## src/rtl/ntt_pkg.sv

```systemverilog
// Shared types and constants for the INTT post-scale stage.
// Build-time widths come from DATA_WIDTH / NTT_STAGE_CNT / MUL_STAGE_CNT (Kyber defaults).
`ifndef DATA_WIDTH
`define DATA_WIDTH 12
`endif
`ifndef NTT_STAGE_CNT
`define NTT_STAGE_CNT 7
`endif
`ifndef MUL_STAGE_CNT
`define MUL_STAGE_CNT 3
`endif

package ntt_pkg;

  localparam int unsigned DATA_W     = `DATA_WIDTH;
  localparam int unsigned CNT_W      = `NTT_STAGE_CNT;
  localparam int unsigned MUL_STAGES = `MUL_STAGE_CNT;
  localparam int unsigned PAIRS      = 2 ** `NTT_STAGE_CNT;

  typedef logic [`DATA_WIDTH-1:0] coeff_t;

  typedef struct packed {
    coeff_t [1:0] c;
    logic         last;
  } pair_t;

  // Kyber modulus and Montgomery constants for R = 2^16
  localparam int unsigned Q_MOD    = 3329;
  localparam int unsigned QINV_NEG = 3327;  // -q^-1 mod 2^16

  localparam coeff_t DEFAULT_SCALE_CONST = coeff_t'(1441);

endpackage

```

## src/rtl/intt_post_fifo.sv

```systemverilog
// Synchronous first-word-fall-through FIFO of coefficient pairs.
// A push on a full FIFO is accepted only when a pop happens in the same cycle.
module intt_post_fifo
  import ntt_pkg::*;
#(
  parameter int unsigned DEPTH = 8
) (
  input  logic  clk,
  input  logic  rst,
  input  logic  push,
  input  pair_t wdata,
  input  logic  pop,
  output pair_t rdata,
  output logic  full,
  output logic  empty
);

  localparam int unsigned AW = $clog2(DEPTH);

  pair_t         mem_q [DEPTH];
  logic [AW-1:0] wr_ptr_q, rd_ptr_q;
  logic [AW:0]   count_q;
  logic          push_ok, pop_ok;

  assign empty   = (count_q == '0);
  assign full    = (count_q == (AW+1)'(DEPTH));
  assign pop_ok  = pop && !empty;
  assign push_ok = push && (!full || pop_ok);
  assign rdata   = mem_q[rd_ptr_q];

  always_ff @(posedge clk) begin
    if (push_ok) mem_q[wr_ptr_q] <= wdata;
  end

  always_ff @(posedge clk or negedge rst) begin
    if (!rst) begin
      wr_ptr_q <= '0;
      rd_ptr_q <= '0;
      count_q  <= '0;
    end else begin
      if (push_ok) wr_ptr_q <= wr_ptr_q + AW'(1);
      if (pop_ok)  rd_ptr_q <= rd_ptr_q + AW'(1);
      case ({push_ok, pop_ok})
        2'b10:   count_q <= count_q + (AW+1)'(1);
        2'b01:   count_q <= count_q - (AW+1)'(1);
        default: count_q <= count_q;
      endcase
    end
  end

endmodule

```

## src/rtl/mo_mul.sv

```systemverilog
// Pipelined Montgomery multiplier: res = a*b*2^-16 mod q, result always < q.
// Latency is Stages cycles from a/b to res.
module mo_mul
  import ntt_pkg::*;
#(
  parameter int unsigned Stages = MUL_STAGES
) (
  input  logic   clk,
  input  logic   rst,
  input  coeff_t a,
  input  coeff_t b,
  output coeff_t res
);

  logic [31:0] prod;
  logic [31:0] m_full;
  logic [31:0] t;
  coeff_t      red;
  coeff_t      pipe_q [Stages];

  always_comb begin
    prod   = 32'(a) * 32'(b);
    m_full = {16'b0, prod[15:0]} * 32'(QINV_NEG);
    // prod < 2^24 and m*q < 2^28, so the sum cannot overflow 32 bits
    t      = (prod + {16'b0, m_full[15:0]} * 32'(Q_MOD)) >> 16;
    red    = (t >= 32'(Q_MOD)) ? coeff_t'(t - 32'(Q_MOD)) : coeff_t'(t);
  end

  always_ff @(posedge clk or negedge rst) begin
    if (!rst) begin
      for (int i = 0; i < int'(Stages); i++) pipe_q[i] <= '0;
    end else begin
      pipe_q[0] <= red;
      for (int i = 1; i < int'(Stages); i++) pipe_q[i] <= pipe_q[i-1];
    end
  end

  assign res = pipe_q[Stages-1];

endmodule

```

## src/rtl/intt_post_scale.sv

```systemverilog
// Scales the final INTT coefficient pairs by SCALE_CONST and buffers them for a ready/valid consumer.
// Define INTT_POST_SCALE_EN to enable the multipliers; otherwise lanes pass through a matched delay.
module intt_post_scale
  import ntt_pkg::*;
#(
  parameter int unsigned FIFO_DEPTH  = 8,
  parameter coeff_t      SCALE_CONST = DEFAULT_SCALE_CONST
) (
  input  logic                         clk,
  input  logic                         rst,
  input  logic                         in_en,
  input  logic [1:0][`DATA_WIDTH-1:0]  in,
  output logic                         out_valid,
  input  logic                         out_ready,
  output logic [1:0][`DATA_WIDTH-1:0]  out,
  output logic                         out_last,
  output logic                         busy,
  output logic                         ovf
);

  logic [MUL_STAGES-1:0] valid_pipe_q;
  logic [CNT_W-1:0]      in_cnt_q;
  logic                  ovf_q;
  coeff_t                res [2];
  logic                  push;
  pair_t                 wdata, rdata;
  logic                  full, empty;

`ifdef INTT_POST_SCALE_EN
  for (genvar k = 0; k < 2; k++) begin : g_mul
    mo_mul #(
      .Stages (MUL_STAGES)
    ) u_mo_mul (
      .clk (clk),
      .rst (rst),
      .a   (SCALE_CONST),
      .b   (in[k]),
      .res (res[k])
    );
  end
`else
  // Delay line matches multiplier latency so framing and timing are unchanged
  coeff_t dly_q [MUL_STAGES][2];
  logic   unused_scale;

  assign unused_scale = ^SCALE_CONST;

  always_ff @(posedge clk or negedge rst) begin
    if (!rst) begin
      for (int i = 0; i < int'(MUL_STAGES); i++) begin
        dly_q[i][0] <= '0;
        dly_q[i][1] <= '0;
      end
    end else begin
      dly_q[0][0] <= in[0];
      dly_q[0][1] <= in[1];
      for (int i = 1; i < int'(MUL_STAGES); i++) begin
        dly_q[i][0] <= dly_q[i-1][0];
        dly_q[i][1] <= dly_q[i-1][1];
      end
    end
  end

  assign res[0] = dly_q[MUL_STAGES-1][0];
  assign res[1] = dly_q[MUL_STAGES-1][1];
`endif

  always_ff @(posedge clk or negedge rst) begin
    if (!rst) begin
      valid_pipe_q <= '0;
    end else begin
      valid_pipe_q[0] <= in_en;
      for (int i = 1; i < int'(MUL_STAGES); i++) valid_pipe_q[i] <= valid_pipe_q[i-1];
    end
  end

  assign push = valid_pipe_q[MUL_STAGES-1];

  always_comb begin
    wdata      = '0;
    wdata.c[0] = res[0];
    wdata.c[1] = res[1];
    wdata.last = &in_cnt_q;
  end

  // in_cnt advances on dropped pushes too, so block framing survives an overflow
  always_ff @(posedge clk or negedge rst) begin
    if (!rst) begin
      in_cnt_q <= '0;
      ovf_q    <= 1'b0;
    end else begin
      if (push) in_cnt_q <= in_cnt_q + CNT_W'(1);
      if (push && full && !out_ready) ovf_q <= 1'b1;
    end
  end

  intt_post_fifo #(
    .DEPTH (FIFO_DEPTH)
  ) u_fifo (
    .clk   (clk),
    .rst   (rst),
    .push  (push),
    .wdata (wdata),
    .pop   (out_ready),
    .rdata (rdata),
    .full  (full),
    .empty (empty)
  );

  assign out_valid = !empty;
  assign out       = rdata.c;
  assign out_last  = rdata.last && !empty;
  assign busy      = (|valid_pipe_q) || !empty;
  assign ovf       = ovf_q;

endmodule

```

## config.mk

```make
export PLATFORM = asap7
export DESIGN_NAME = intt_post_scale
export DESIGN_NICKNAME = d
export VERILOG_FILES = /design/src/rtl/ntt_pkg.sv /design/src/rtl/intt_post_fifo.sv /design/src/rtl/mo_mul.sv /design/src/rtl/intt_post_scale.sv
export SDC_FILE = /design/constraint.sdc
export NUM_CORES = 1
export LEC_CHECK = 0
export BUFFER_PORTS_ARGS = -buffer_cell BUFx3_ASAP7_75t_R
export CORE_MARGIN = 1.5
export CORE_UTILIZATION = 61
export CORNER = BC
export CTS_CLUSTER_DIAMETER = 5
export DETAILED_ROUTE_END_ITERATION = 12
export PLACE_DENSITY = 0.91
export SYNTH_ARGS = -nofsm -noshare
export SYNTH_HDL_FRONTEND = slang
export SYNTH_SLANG_ARGS = --single-unit
```

## constraint.sdc

```tcl
# times in ps, capacitances in fF
create_clock -name clk -period 270 [get_ports clk]
set_clock_uncertainty 10 [all_clocks]
set_input_delay 27 -clock clk [delete_from_list [all_inputs] [get_ports clk]]
set_output_delay 27 -clock clk [all_outputs]
set_load 5 [all_outputs]
```

==> flow_metrics.py, run 1 <==
metrics = {
    "clock_network": {
        "cts_tree": "done",
        "cts_buffers": 39,
        "cts.clk_slew.worst_paths_ps": 12,
        "root_buffer": "BUFx4",
        "cts_sinks": 293,
        "htree_num_levels": 2,
        "clk_latency_ps": 73,
        "clock_path_buffers": 3,
    },
    "placed_design": {
        "port_buffers": 55,
        "dp.final_hpwl_microns": 2120,
        "dp_slack_ps": 25.1,
        "place_congestion": 0.546,
    },
    "global_route": {
        "grt_pass1_wl_microns": 6370,
        "grt_max_degree": 57,
        "globalRouteTotalUtil_pct": 11.4,
        "grt_overflow": 0,
        "grt_pass1_vias": 12384,
    },
    "synthesis": {
        "avgSynthCellArea_sq_um": 0.143,
        "synth.distinct_cells": 34,
        "ys_warn_count": 1,
        "ys_seq_area_share_pct": 49.6,
        "synthCells": 1315,
        "yosys_register_bits": 293,
        "synth_area_sq_um": 189,
    },
    "setup_path": {
        "crit_path_frequent_cell": "BUFx6f",
        "worstPathRequired_ps": 233,
        "critical-path-max-stage-delay_ps": 42,
        "crit_family": "buffers and inverters",
        "r2r_slack_ps": 21,
        "arrival_ps": 258,
        "crit_slowest_cell": "DFFASRHQNx1",
        "crit_buf_inv": 4,
        "cp-end-kind": "primary output",
        "crit_type": "reg -> out",
        "crit_chain": "BUFx6f -> BUFx6f -> BUFx16f -> NAND2x2 -> OA211x2 -> OR3x1 -> OA21x2 -> BUFx6f",
        "critPathMaxFanout": 8,
        "cp-start-kind": "flip-flop",
    },
    "min_path": {
        "hp-class": "in -> async",
    },
    "finish": {
        "finish.utilization_pct": 73.1,
        "syn2layout_area_growth_pct": 17.6,
        "diodes": 0,
        "finalNetCount": 1619,
        "drive_above_1_share_pct": 37.1,
    },
    "die": {
        "pin_count": 56,
        "dieArea_sq_um": 424,
        "die_h_microns": 20.6,
        "core_area_sq_um": 303,
        "start_util_pct": 62.2,
        "die_x_microns": 20.6,
        "placementRows": 64,
    },
    "sta": {
        "fin_crit_ps": 295,
        "slew_violations": 0,
        "finalHoldViolations": 1,
        "worst_pin_slew_ps": 192,
        "hold_ws_ps": -0.613,
        "setup_viol": 25,
        "fin_ws_ps": -24.5,
        "rsz0062_at_grt": "yes",
        "fin_crit_sh_pct": 109,
        "fmax_mhz": 3400,
        "relSlewSlack_pct": 40.1,
    },
    "detailed_routing": {
        "antenna_left": 0,
        "drt_iter0_drc": 381,
        "m2_length_microns": 1270,
        "drt_pass1_iterations": 6,
        "wire_per_inst_microns": 2.33,
        "wl_microns": 4070,
        "wl_m4_microns": 566,
        "wl_m3_microns": 2120,
        "vias": 13035,
        "drc": 0,
        "viasPerCell": 7.45,
    },
    "pwr": {
        "p_per_area_mw_per_mm2": 39500,
        "p_leak_nw": 129,
        "ir_drop_v": 0.0134,
    },
    "status": {
        "violations": "negative hold slack, negative setup slack",
        "status": "finished with violations",
    },
    "job": {
        "drv_cap": 0,
    },
}
-- flip-flops by register name (all words and copies together), names as in the netlist --
signal and cells:
u_fifo.rd_ptr_q 3, valid_pipe_q 3, u_fifo.mem_q 200, u_fifo.count_q 4, in_cnt_q 7, dly_q 72, ovf 1, u_fifo.wr_ptr_q 3
-- metal layers --
layer  GRT usage (%)  up-vias  part of all wire (%)
M7                 0        -                     0
M6                 0        0                     0
M5              2.33        0                   2.7
M4              2.19      108                    14
M3              25.1     1040                    52
M2              25.5     7105                    31
M1                 -     4782                     -
-- worst min-delay path, stage by stage --
cell	delay [ps]
BUFx2	10
BUFx2	11
BUFx2	12
BUFx3	11
BUFx2	37
-- repair_timing --
| item | in CTS | in global routing |
|---|---|---|
| hold buffers | 154 | 0 |
| resized for setup | 69 | 4 |
| setup buffers | 5 | 0 |
| pin swaps | 6 | 11 |
| endpoints found under the setup margin | 25 | 25 |
| hold endpoints to repair | 95 | 0 |
| cloned | 13 | 2 |
-- synth_stat cells --
| cell | number | share of area, % |
|---|---|---|
| OR2x2 | 26 | 1.2 |
| AO21x1 | 32 | 1.5 |
| AND2x6 | 1 | 0.093 |
| AO21x2 | 1 | 0.054 |
| AND2x4 | 2 | 0.15 |
| AO221x1 | 1 | 0.077 |
| INVx1 | 138 | 3.2 |
| OR4x1 | 3 | 0.16 |
| OR2x6 | 1 | 0.093 |
| OA21x2 | 55 | 3.0 |
| BUFx6f | 16 | 1.2 |
| BUFx2 | 72 | 2.8 |
| INVx2 | 1 | 0.031 |
| TIEHIx1 | 1 | 0.023 |
| BUFx3 | 19 | 0.88 |
| NOR2x1 | 13 | 0.60 |
| DFFASRHQNx1 | 93 | 19 |
| NAND2x1 | 103 | 4.8 |
| XNOR2x2 | 7 | 0.60 |
| OAI21x1 | 27 | 1.7 |
| AND3x1 | 106 | 4.9 |
| FAx1 | 1 | 0.11 |
| NAND3x2 | 1 | 0.15 |
| DFFHQNx1 | 200 | 31 |
| OR3x1 | 36 | 1.7 |
| NAND2x2 | 6 | 0.46 |
| AND4x1 | 6 | 0.32 |
| AND2x2 | 80 | 3.7 |
| OA211x2 | 79 | 4.9 |
| BUFx4f | 7 | 0.43 |
| BUFx12f | 4 | 0.56 |
| AOI21x1 | 172 | 11 |
| XOR2x2 | 4 | 0.34 |
| OR5x1 | 1 | 0.062 |
-- final timing paths --
| kind | start | end | cells past startpoint |
|---|---|---|---|
| setup / recovery | u_fifo.rd_ptr_q[0]$_DFFE_PN0P_ | out[4] | 8 |
| setup reg to reg | u_fifo.count_q[0]$_DFFE_PN0P_ | u_fifo.count_q[1]$_DFFE_PN0P_ | 7 |
| hold / removal | rst | dly_q[49]$_DFF_PN0_ | 5 |
| min in group clk | in[13] | dly_q[49]$_DFF_PN0_ | 6 |
| max in group asynchronous | rst | dly_q[0]$_DFF_PN0_ | 5 |
| hold reg to reg | dly_q[69]$_DFF_PN0_ | dly_q[45]$_DFF_PN0_ | 1 |
-- area by class of cell --
| class | instances | area, sq um |
|---|---|---|
| timing repair buffer | 260 | 25.9 |
| multi-input combinational | 764 | 78.1 |
| tap | 128 | 3.73 |
| inverter | 139 | 6.12 |
| clock inverter | 14 | 1.36 |
| clock buffer | 58 | 8.97 |
| sequential | 293 | 93.6 |
| tie | 93 | 4.07 |
| fill | 1294 | 81.4 |
-- cells by family (layout without fill, tap and decap cells) --
logic type | count (synthesis) | after routing | synth area share [%]
AND/OR/NAND/NOR | 385 | 385 | 18.4
AO/OA/AOI/OAI | 367 | 367 | 21.8
flip-flops | 293 | 293 | 49.6
buffers and inverters | 257 | 471 | 9.12
XOR/XNOR | 11 | 11 | 0.936
adder cells (fa/ha/maj) | 1 | 1 | 0.108
other | 1 | 93 | 0.0232
-- layout by cell type, fill, tap and decap left out, types with 4 or more instances in the layout --
master	count
AND2x2	79
AND3x1	106
AND4x1	6
AO21x1	32
AOI21x1	172
BUFx12f	5
BUFx16f	6
BUFx2	162
BUFx3	55
BUFx4	6
BUFx6f	31
BUFx8	42
DFFASRHQNx1	93
DFFHQNx1	200
INVx1	137
INVx3	5
INVx6	5
NAND2x1	98
NAND2x2	11
NOR2x1	13
OA211x2	79
OA21x2	55
OAI21x1	27
OR2x2	26
OR3x1	36
TIEHIx1	93
XNOR2x2	7
XOR2x2	4
-- power by group --
part / switching, W / internal, W / leakage (nW)
Sequential: 0.000481 / 0.00262 / 39.5
Combinational: 0.00200 / 0.00213 / 81.1
Clock: 0.000667 / 0.000868 / 8.67
Total: 0.00315 / 0.00562 / 129
-- stage by stage --
step | setup TNS (ps) | std cells | cell area [sq um] | power [W]
5_1_grt | -668 | 1749 | 222 | 0.00897
3_3_place_gp | 0 | 1503 | 194 | 0.00658
4_1_cts | -433 | 1747 | 221 | 0.00868
2_1_floorplan | 0 | 1407 | 193 | 0.00617
3_5_place_dp | 0 | 1503 | 194 | 0.00665
6_report | -524 | 1749 | 222 | 0.00877
Power figures use the tool's default switching activity.
==> run 2, diff against run 1 <==
--- a/config.mk
+++ b/config.mk
@@ -12,6 +12,7 @@
 export CTS_CLUSTER_DIAMETER = 5
 export DETAILED_ROUTE_END_ITERATION = 12
 export PLACE_DENSITY = 0.91
+export SETUP_SLACK_MARGIN = 15.0
 export SYNTH_ARGS = -nofsm -noshare
 export SYNTH_HDL_FRONTEND = slang
 export SYNTH_SLANG_ARGS = --single-unit
==> run 2 against run 1 <==
Against the previous run: the flow finishes with violations (negative setup slack); power is 0.12% higher; register-to-register slack better by 3 ps; count of clock-buffer cells in the layout stayed put; critical path depth stayed put; clock power hardly changed; design area is 0.16% higher; non-clock buffer count is 2 higher; cell count is 0.11% higher; via count is 0.27% higher; combinational power hardly changed; utilization is 0.12 points higher.
==> flow_metrics.py, run 2 (same netlist as run 1, synthesis figures left out) <==
metrics = {
    "pwr": {
        "p_leak_nw": 130,
        "ir_drop_v": 0.0134,
        "power.total_w": 0.00878,
        "p_per_area_mw_per_mm2": 39500,
    },
    "detailed_routing": {
        "drt_iter0_drc": 369,
        "wl_m4_microns": 577,
        "antenna_left": 0,
        "drt_pass1_iterations": 6,
        "wl_m3_microns": 2130,
        "viasPerCell": 7.46,
        "wl_microns": 4070,
        "m2_length_microns": 1250,
        "wire_per_inst_microns": 2.32,
        "vias": 13070,
        "drc": 0,
    },
    "setup_path": {
        "worstPathRequired_ps": 233,
        "r2r_start": "u_fifo.count_q[0]$_DFFE_PN0P_",
        "arrival_ps": 257,
        "crit_path_frequent_cell": "BUFx6f",
        "crit_slowest_cell": "DFFASRHQNx1",
        "crit_type": "reg -> out",
        "cp-start-kind": "flip-flop",
        "cp-end-kind": "primary output",
        "critPathMaxFanout": 8,
        "crit_start": "u_fifo.rd_ptr_q[0]$_DFFE_PN0P_",
        "critical-path-max-stage-delay_ps": 42,
        "crit_chain": "BUFx6f -> BUFx6f -> BUFx16f -> NAND2x2 -> OA211x2 -> OR3x1 -> OA21x2 -> BUFx6f",
    },
    "die": {
        "pin_count": 56,
        "die_x_microns": 20.6,
        "start_util_pct": 62.2,
        "placementRows": 64,
        "dieArea_sq_um": 424,
        "die_h_microns": 20.6,
        "core_area_sq_um": 303,
    },
    "sta": {
        "relSlewSlack_pct": 41.5,
        "fin_crit_sh_pct": 109,
        "setup_viol": 25,
        "fmax_mhz": 3400,
        "worst_pin_slew_ps": 187,
        "slew_violations": 0,
        "rsz0062_at_grt": "yes",
        "fin_crit_ps": 294,
        "fin_ws_ps": -24.2,
        "finalHoldViolations": 0,
    },
    "min_path": {
        "hp-class": "in -> async",
    },
    "placed_design": {
        "place_congestion": 0.546,
        "port_buffers": 55,
        "dp.final_hpwl_microns": 2120,
    },
    "global_route": {
        "grt_max_degree": 57,
        "grt_pass1_wl_microns": 6370,
        "grt_pass1_vias": 12383,
        "globalRouteTotalUtil_pct": 11.4,
        "grt_overflow": 0,
    },
    "clock_network": {
        "clock_path_buffers": 3,
        "cts_sinks": 293,
        "cts_tree": "done",
        "cts.clk_slew.worst_paths_ps": 12,
        "htree_num_levels": 2,
        "clk_latency_ps": 73,
        "cts_buffers": 39,
        "root_buffer": "BUFx4",
    },
    "finish": {
        "reg_top3": "u_fifo.mem_q (200), dly_q (72), in_cnt_q (7)",
        "finalNetCount": 1621,
        "largest_register_ffs": 200,
        "syn2layout_area_growth_pct": 17.8,
        "top_register": "u_fifo.mem_q",
        "layout_commonest_cell": "DFFHQNx1",
        "diodes": 0,
        "finish.utilization_pct": 73.3,
        "layout_common_cells": "DFFHQNx1 (200), AOI21x1 (172), BUFx2 (162), INVx1 (137), AND3x1 (105)",
        "drive_above_1_share_pct": 37.3,
    },
    "job": {
        "drv_cap": 0,
    },
    "status": {
        "status": "finished with violations",
        "violations": "negative setup slack",
    },
}
## run 2: cell types whose count changed in the layout (fill, tap and decap cells not counted), sizes merged
cell / change
BUF: +2
## run 2: report_power, final
| part | total [W] | switching [W] | internal [W] |
|---|---|---|---|
| sequential | 0.00310 | 0.000481 | 0.00262 |
| clock | 0.00153 | 0.000666 | 0.000868 |
| combinational | 0.00415 | 0.00200 | 0.00214 |
| total | 0.00878 | 0.00315 | 0.00563 |
## run 2: final timing paths
check                      depth (start not counted)  slack (ps)                       endpoint
min reg2reg                                        1          19             dly_q[9]$_DFF_PN0_
max in group asynchronous                          5         192             dly_q[0]$_DFF_PN0_
max                                                8         -24                         out[4]
max reg2reg                                        7          23  u_fifo.count_q[1]$_DFFE_PN0P_
min in group clk                                   6           3            dly_q[49]$_DFF_PN0_
min                                                5         0.2            dly_q[49]$_DFF_PN0_
## run 2: repair_timing
item	in CTS	in global routing
gates cloned	13	2
endpoints found under the hold margin	95	0
endpoints found under the setup margin	26	26
gates resized for setup	70	6
pin swaps	6	11
setup buffers	6	1
hold buffers	154	0
## run 2: per-layer routing
layer / share of wire, % / global-route usage, %
M7: 0 / 0
M6: 0 / 0
M5: 2.8 / 2.33
M4: 14 / 2.19
M3: 52 / 25.1
M2: 31 / 25.5
## run 2: cell type report
| type | instances | area [sq um] |
|---|---|---|
| clock buffer | 58 | 8.97 |
| fill | 1289 | 81.1 |
| multi-input combinational | 764 | 78.3 |
| sequential | 293 | 93.6 |
| clock inverter | 14 | 1.36 |
| tap | 128 | 3.73 |
| tie | 93 | 4.07 |
| timing repair buffer | 262 | 26.1 |
| inverter | 139 | 6.12 |
## run 2: worst max-delay path: cells and delay by family, from the launching register on
kind,cells,cell delay (ps)
AOI/OAI and AO/OA,2,43
DFF,1,42
buffers and inverters,4,65
and+or+nand+nor,2,28
## run 2: metrics by stage
step / hold slack, ps / worst slack, ps / setup TNS, ps / cells / cell area, sq um
6_report: 0.228 / -24.2 / -516 / 1751 / 222
2_1_floorplan: 0.0965 / 19.2 / 0 / 1407 / 193
3_3_place_gp: 17.2 / 35.0 / 0 / 1503 / 194
3_5_place_dp: 17.2 / 25.1 / 0 / 1503 / 194
5_1_grt: 0.689 / -29.9 / -668 / 1751 / 222
4_1_cts: 0.0640 / -19.6 / -433 / 1748 / 221
==> run 3, diff against run 2 <==
==> constraint.sdc (replaced) <==
# times in ps, capacitances in fF
create_clock -name clk -period 270 [get_ports clk]
set_clock_uncertainty 10 [all_clocks]
set_input_delay 27 -clock clk [delete_from_list [all_inputs] [get_ports clk]]
set_output_delay 27 -clock clk [all_outputs]
set_load 1 [all_outputs]
==> run 3 against run 2 <==
Against the previous run: critical endpoint is now out[8]; largest power group unchanged; maximum frequency down 1.6%; cell count about the same; count of clock-buffer cells in the layout up 1; the flow still finishes with violations (negative setup slack).
==> flow_metrics.py, run 3 (same netlist as run 1, synthesis figures left out) <==
metrics = {
    "status": {
        "status": "finished with violations",
        "violations": "negative setup slack",
    },
    "finish": {
        "largest_register_ffs": 200,
        "drive_above_1_share_pct": 37.2,
        "regArea_sq_um": 93.6,
        "reg_top3": "u_fifo.mem_q (200), dly_q (72), in_cnt_q (7)",
        "finalNetCount": 1621,
        "layout_common_cells": "DFFHQNx1 (200), AOI21x1 (172), BUFx2 (159), INVx1 (138), AND3x1 (105)",
        "syn2layout_area_growth_pct": 17.4,
        "finish.utilization_pct": 73.0,
        "top_register": "u_fifo.mem_q",
        "layout_commonest_cell": "DFFHQNx1",
        "multi_input_area_sq_um": 78.2,
        "fillers": 1310,
        "diodes": 0,
    },
    "clock_network": {
        "cts.clk_slew.worst_paths_ps": 12,
        "clk_latency_ps": 74,
        "root_buffer": "BUFx4",
        "htree_num_levels": 2,
        "cts_tree": "done",
        "clock_path_buffers": 3,
        "cts_sinks": 293,
        "cts_buffers": 39,
    },
    "setup_path": {
        "r2r_cells": 7,
        "r2r_slack_ps": 22,
        "cp-end-kind": "primary output",
        "cp-start-kind": "flip-flop",
        "r2r_start": "u_fifo.count_q[0]$_DFFE_PN0P_",
        "arrival_ps": 262,
        "r2r_end": "u_fifo.count_q[1]$_DFFE_PN0P_",
        "critPathMaxFanout": 32,
        "worstPathRequired_ps": 233,
        "crit_type": "reg -> out",
    },
    "pwr": {
        "p_sw_w": 0.00287,
        "combPwrFrac_pct": 43.2,
        "p_int_w": 0.00559,
        "netSwitchingFraction_pct": 34.0,
        "p_leak_nw": 128,
        "clkPwrFrac_pct": 20.1,
        "pwr-share-seq_pct": 36.7,
        "p_per_area_mw_per_mm2": 38200,
        "ir_drop_v": 0.0115,
    },
    "sta": {
        "setup_viol": 25,
        "slew_violations": 0,
        "relSlewSlack_pct": 44.0,
        "rsz0062_at_grt": "yes",
        "fin_crit_ps": 299,
        "fmax_mhz": 3340,
        "hold_ws_ps": 3.05,
        "fin_crit_sh_pct": 111,
        "fin_ws_ps": -29.1,
        "finalHoldViolations": 0,
        "worst_pin_slew_ps": 179,
    },
    "global_route": {
        "grt_max_degree": 45,
        "grt_pass1_vias": 12168,
        "grt_pass1_wl_microns": 6220,
        "globalRouteTotalUtil_pct": 11.2,
        "grt_overflow": 0,
    },
    "min_path": {
        "min_from": "in[13]",
        "holdPathEnd": "dly_q[49]$_DFF_PN0_",
        "hp-class": "in -> reg",
        "hold_depth": 6,
    },
    "detailed_routing": {
        "antenna_left": 0,
        "drt_iter0_drc": 323,
        "drc": 0,
        "wire_per_inst_microns": 2.29,
        "vias": 12959,
        "wl_microns": 4020,
        "drt_pass1_iterations": 4,
        "viasPerCell": 7.41,
    },
    "die": {
        "dieArea_sq_um": 424,
        "placementRows": 64,
        "die_h_microns": 20.6,
        "die_x_microns": 20.6,
        "pin_count": 56,
        "start_util_pct": 62.2,
        "core_area_sq_um": 303,
    },
    "placed_design": {
        "place_congestion": 0.551,
        "dp_slack_ps": 22.6,
        "dp.final_hpwl_microns": 2130,
        "port_buffers": 55,
    },
    "job": {
        "drv_cap": 0,
    },
}
[run 3: cell count changes in the layout (fill, tap and decap cells not counted), sizes merged]
cell and change:
BUF +1, INV -4, CKINVDC +2
[run 3: power by group through the flow]
stage | Sequential (W) | Clock (W) | Combinational (W)
6_report | 0.00310 | 0.00170 | 0.00366
5_1_grt | 0.00314 | 0.00175 | 0.00379
4_1_cts | 0.00309 | 0.00169 | 0.00357
3_5_place_dp | 0.00314 | 0 | 0.00326
3_3_place_gp | 0.00312 | 0 | 0.00321
2_1_floorplan | 0.00306 | 0 | 0.00287
[run 3: cell type report]
| type | count | share of cell area [%] |
|---|---|---|
| clock buffer | 59 | 4.70 |
| clock inverter | 12 | 0.652 |
| inverter | 139 | 2.76 |
| multi-input combinational | 764 | 35.3 |
| sequential | 293 | 42.3 |
| tap | 128 | 1.69 |
| tie | 93 | 1.84 |
| timing repair buffer | 262 | 10.8 |
[run 3: worst max-delay path: stages, from the launching register on]
cell and delay, ps:
DFFASRHQNx1 46, BUFx3 21, BUFx16f 18, NAND2x1 20, OA211x2 22, OR3x1 13, OA21x2 16, BUFx3 13
[run 3: how the worst max path moves through the flow]
stage | start | endpoint | slack (ps) | cells after the start
global route | u_fifo.rd_ptr_q[0]$_DFFE_PN0P_ | out[7] | -32 | 7
finish | u_fifo.rd_ptr_q[0]$_DFFE_PN0P_ | out[8] | -29 | 7
detailed placement | u_fifo.count_q[1]$_DFFE_PN0P_ | u_fifo.count_q[1]$_DFFE_PN0P_ | 23 | 7
floorplan | valid_pipe_q[2]$_DFF_PN0_ | u_fifo.count_q[1]$_DFFE_PN0P_ | 19 | 8
CTS | u_fifo.rd_ptr_q[1]$_DFFE_PN0P_ | out[10] | -17 | 8
global placement | u_fifo.count_q[1]$_DFFE_PN0P_ | u_fifo.count_q[1]$_DFFE_PN0P_ | 35 | 7
[run 3: per-layer routing]
layer	wire length, microns	track usage [%]	vias to the layer above
M7	0	0	-
M6	0	0	0
M5	106	2.14	0
M4	546	2.57	129
M3	2120	24.9	1017
M2	1250	24.4	7028
M1	-	-	4785
[run 3: per-stage QoR]
step	instance area (sq um)	power [W]	TNS (ps)	cells
global route	221	0.00867	-597	1750
floorplan	193	0.00593	0	1407
detailed placement	193	0.00639	0	1504
global placement	193	0.00633	0	1504
CTS	220	0.00835	-360	1745
finish	221	0.00846	-440	1750
[run 3: what timing repair did]
item                                   in CTS  in global routing
resized for setup                          26                 16
hold buffers                              154                  2
setup buffers                               6                  0
setup endpoints to repair                  25                 27
endpoints found under the hold margin      76                  2
gates cloned                               10                  3
pin swaps                                   3                  6
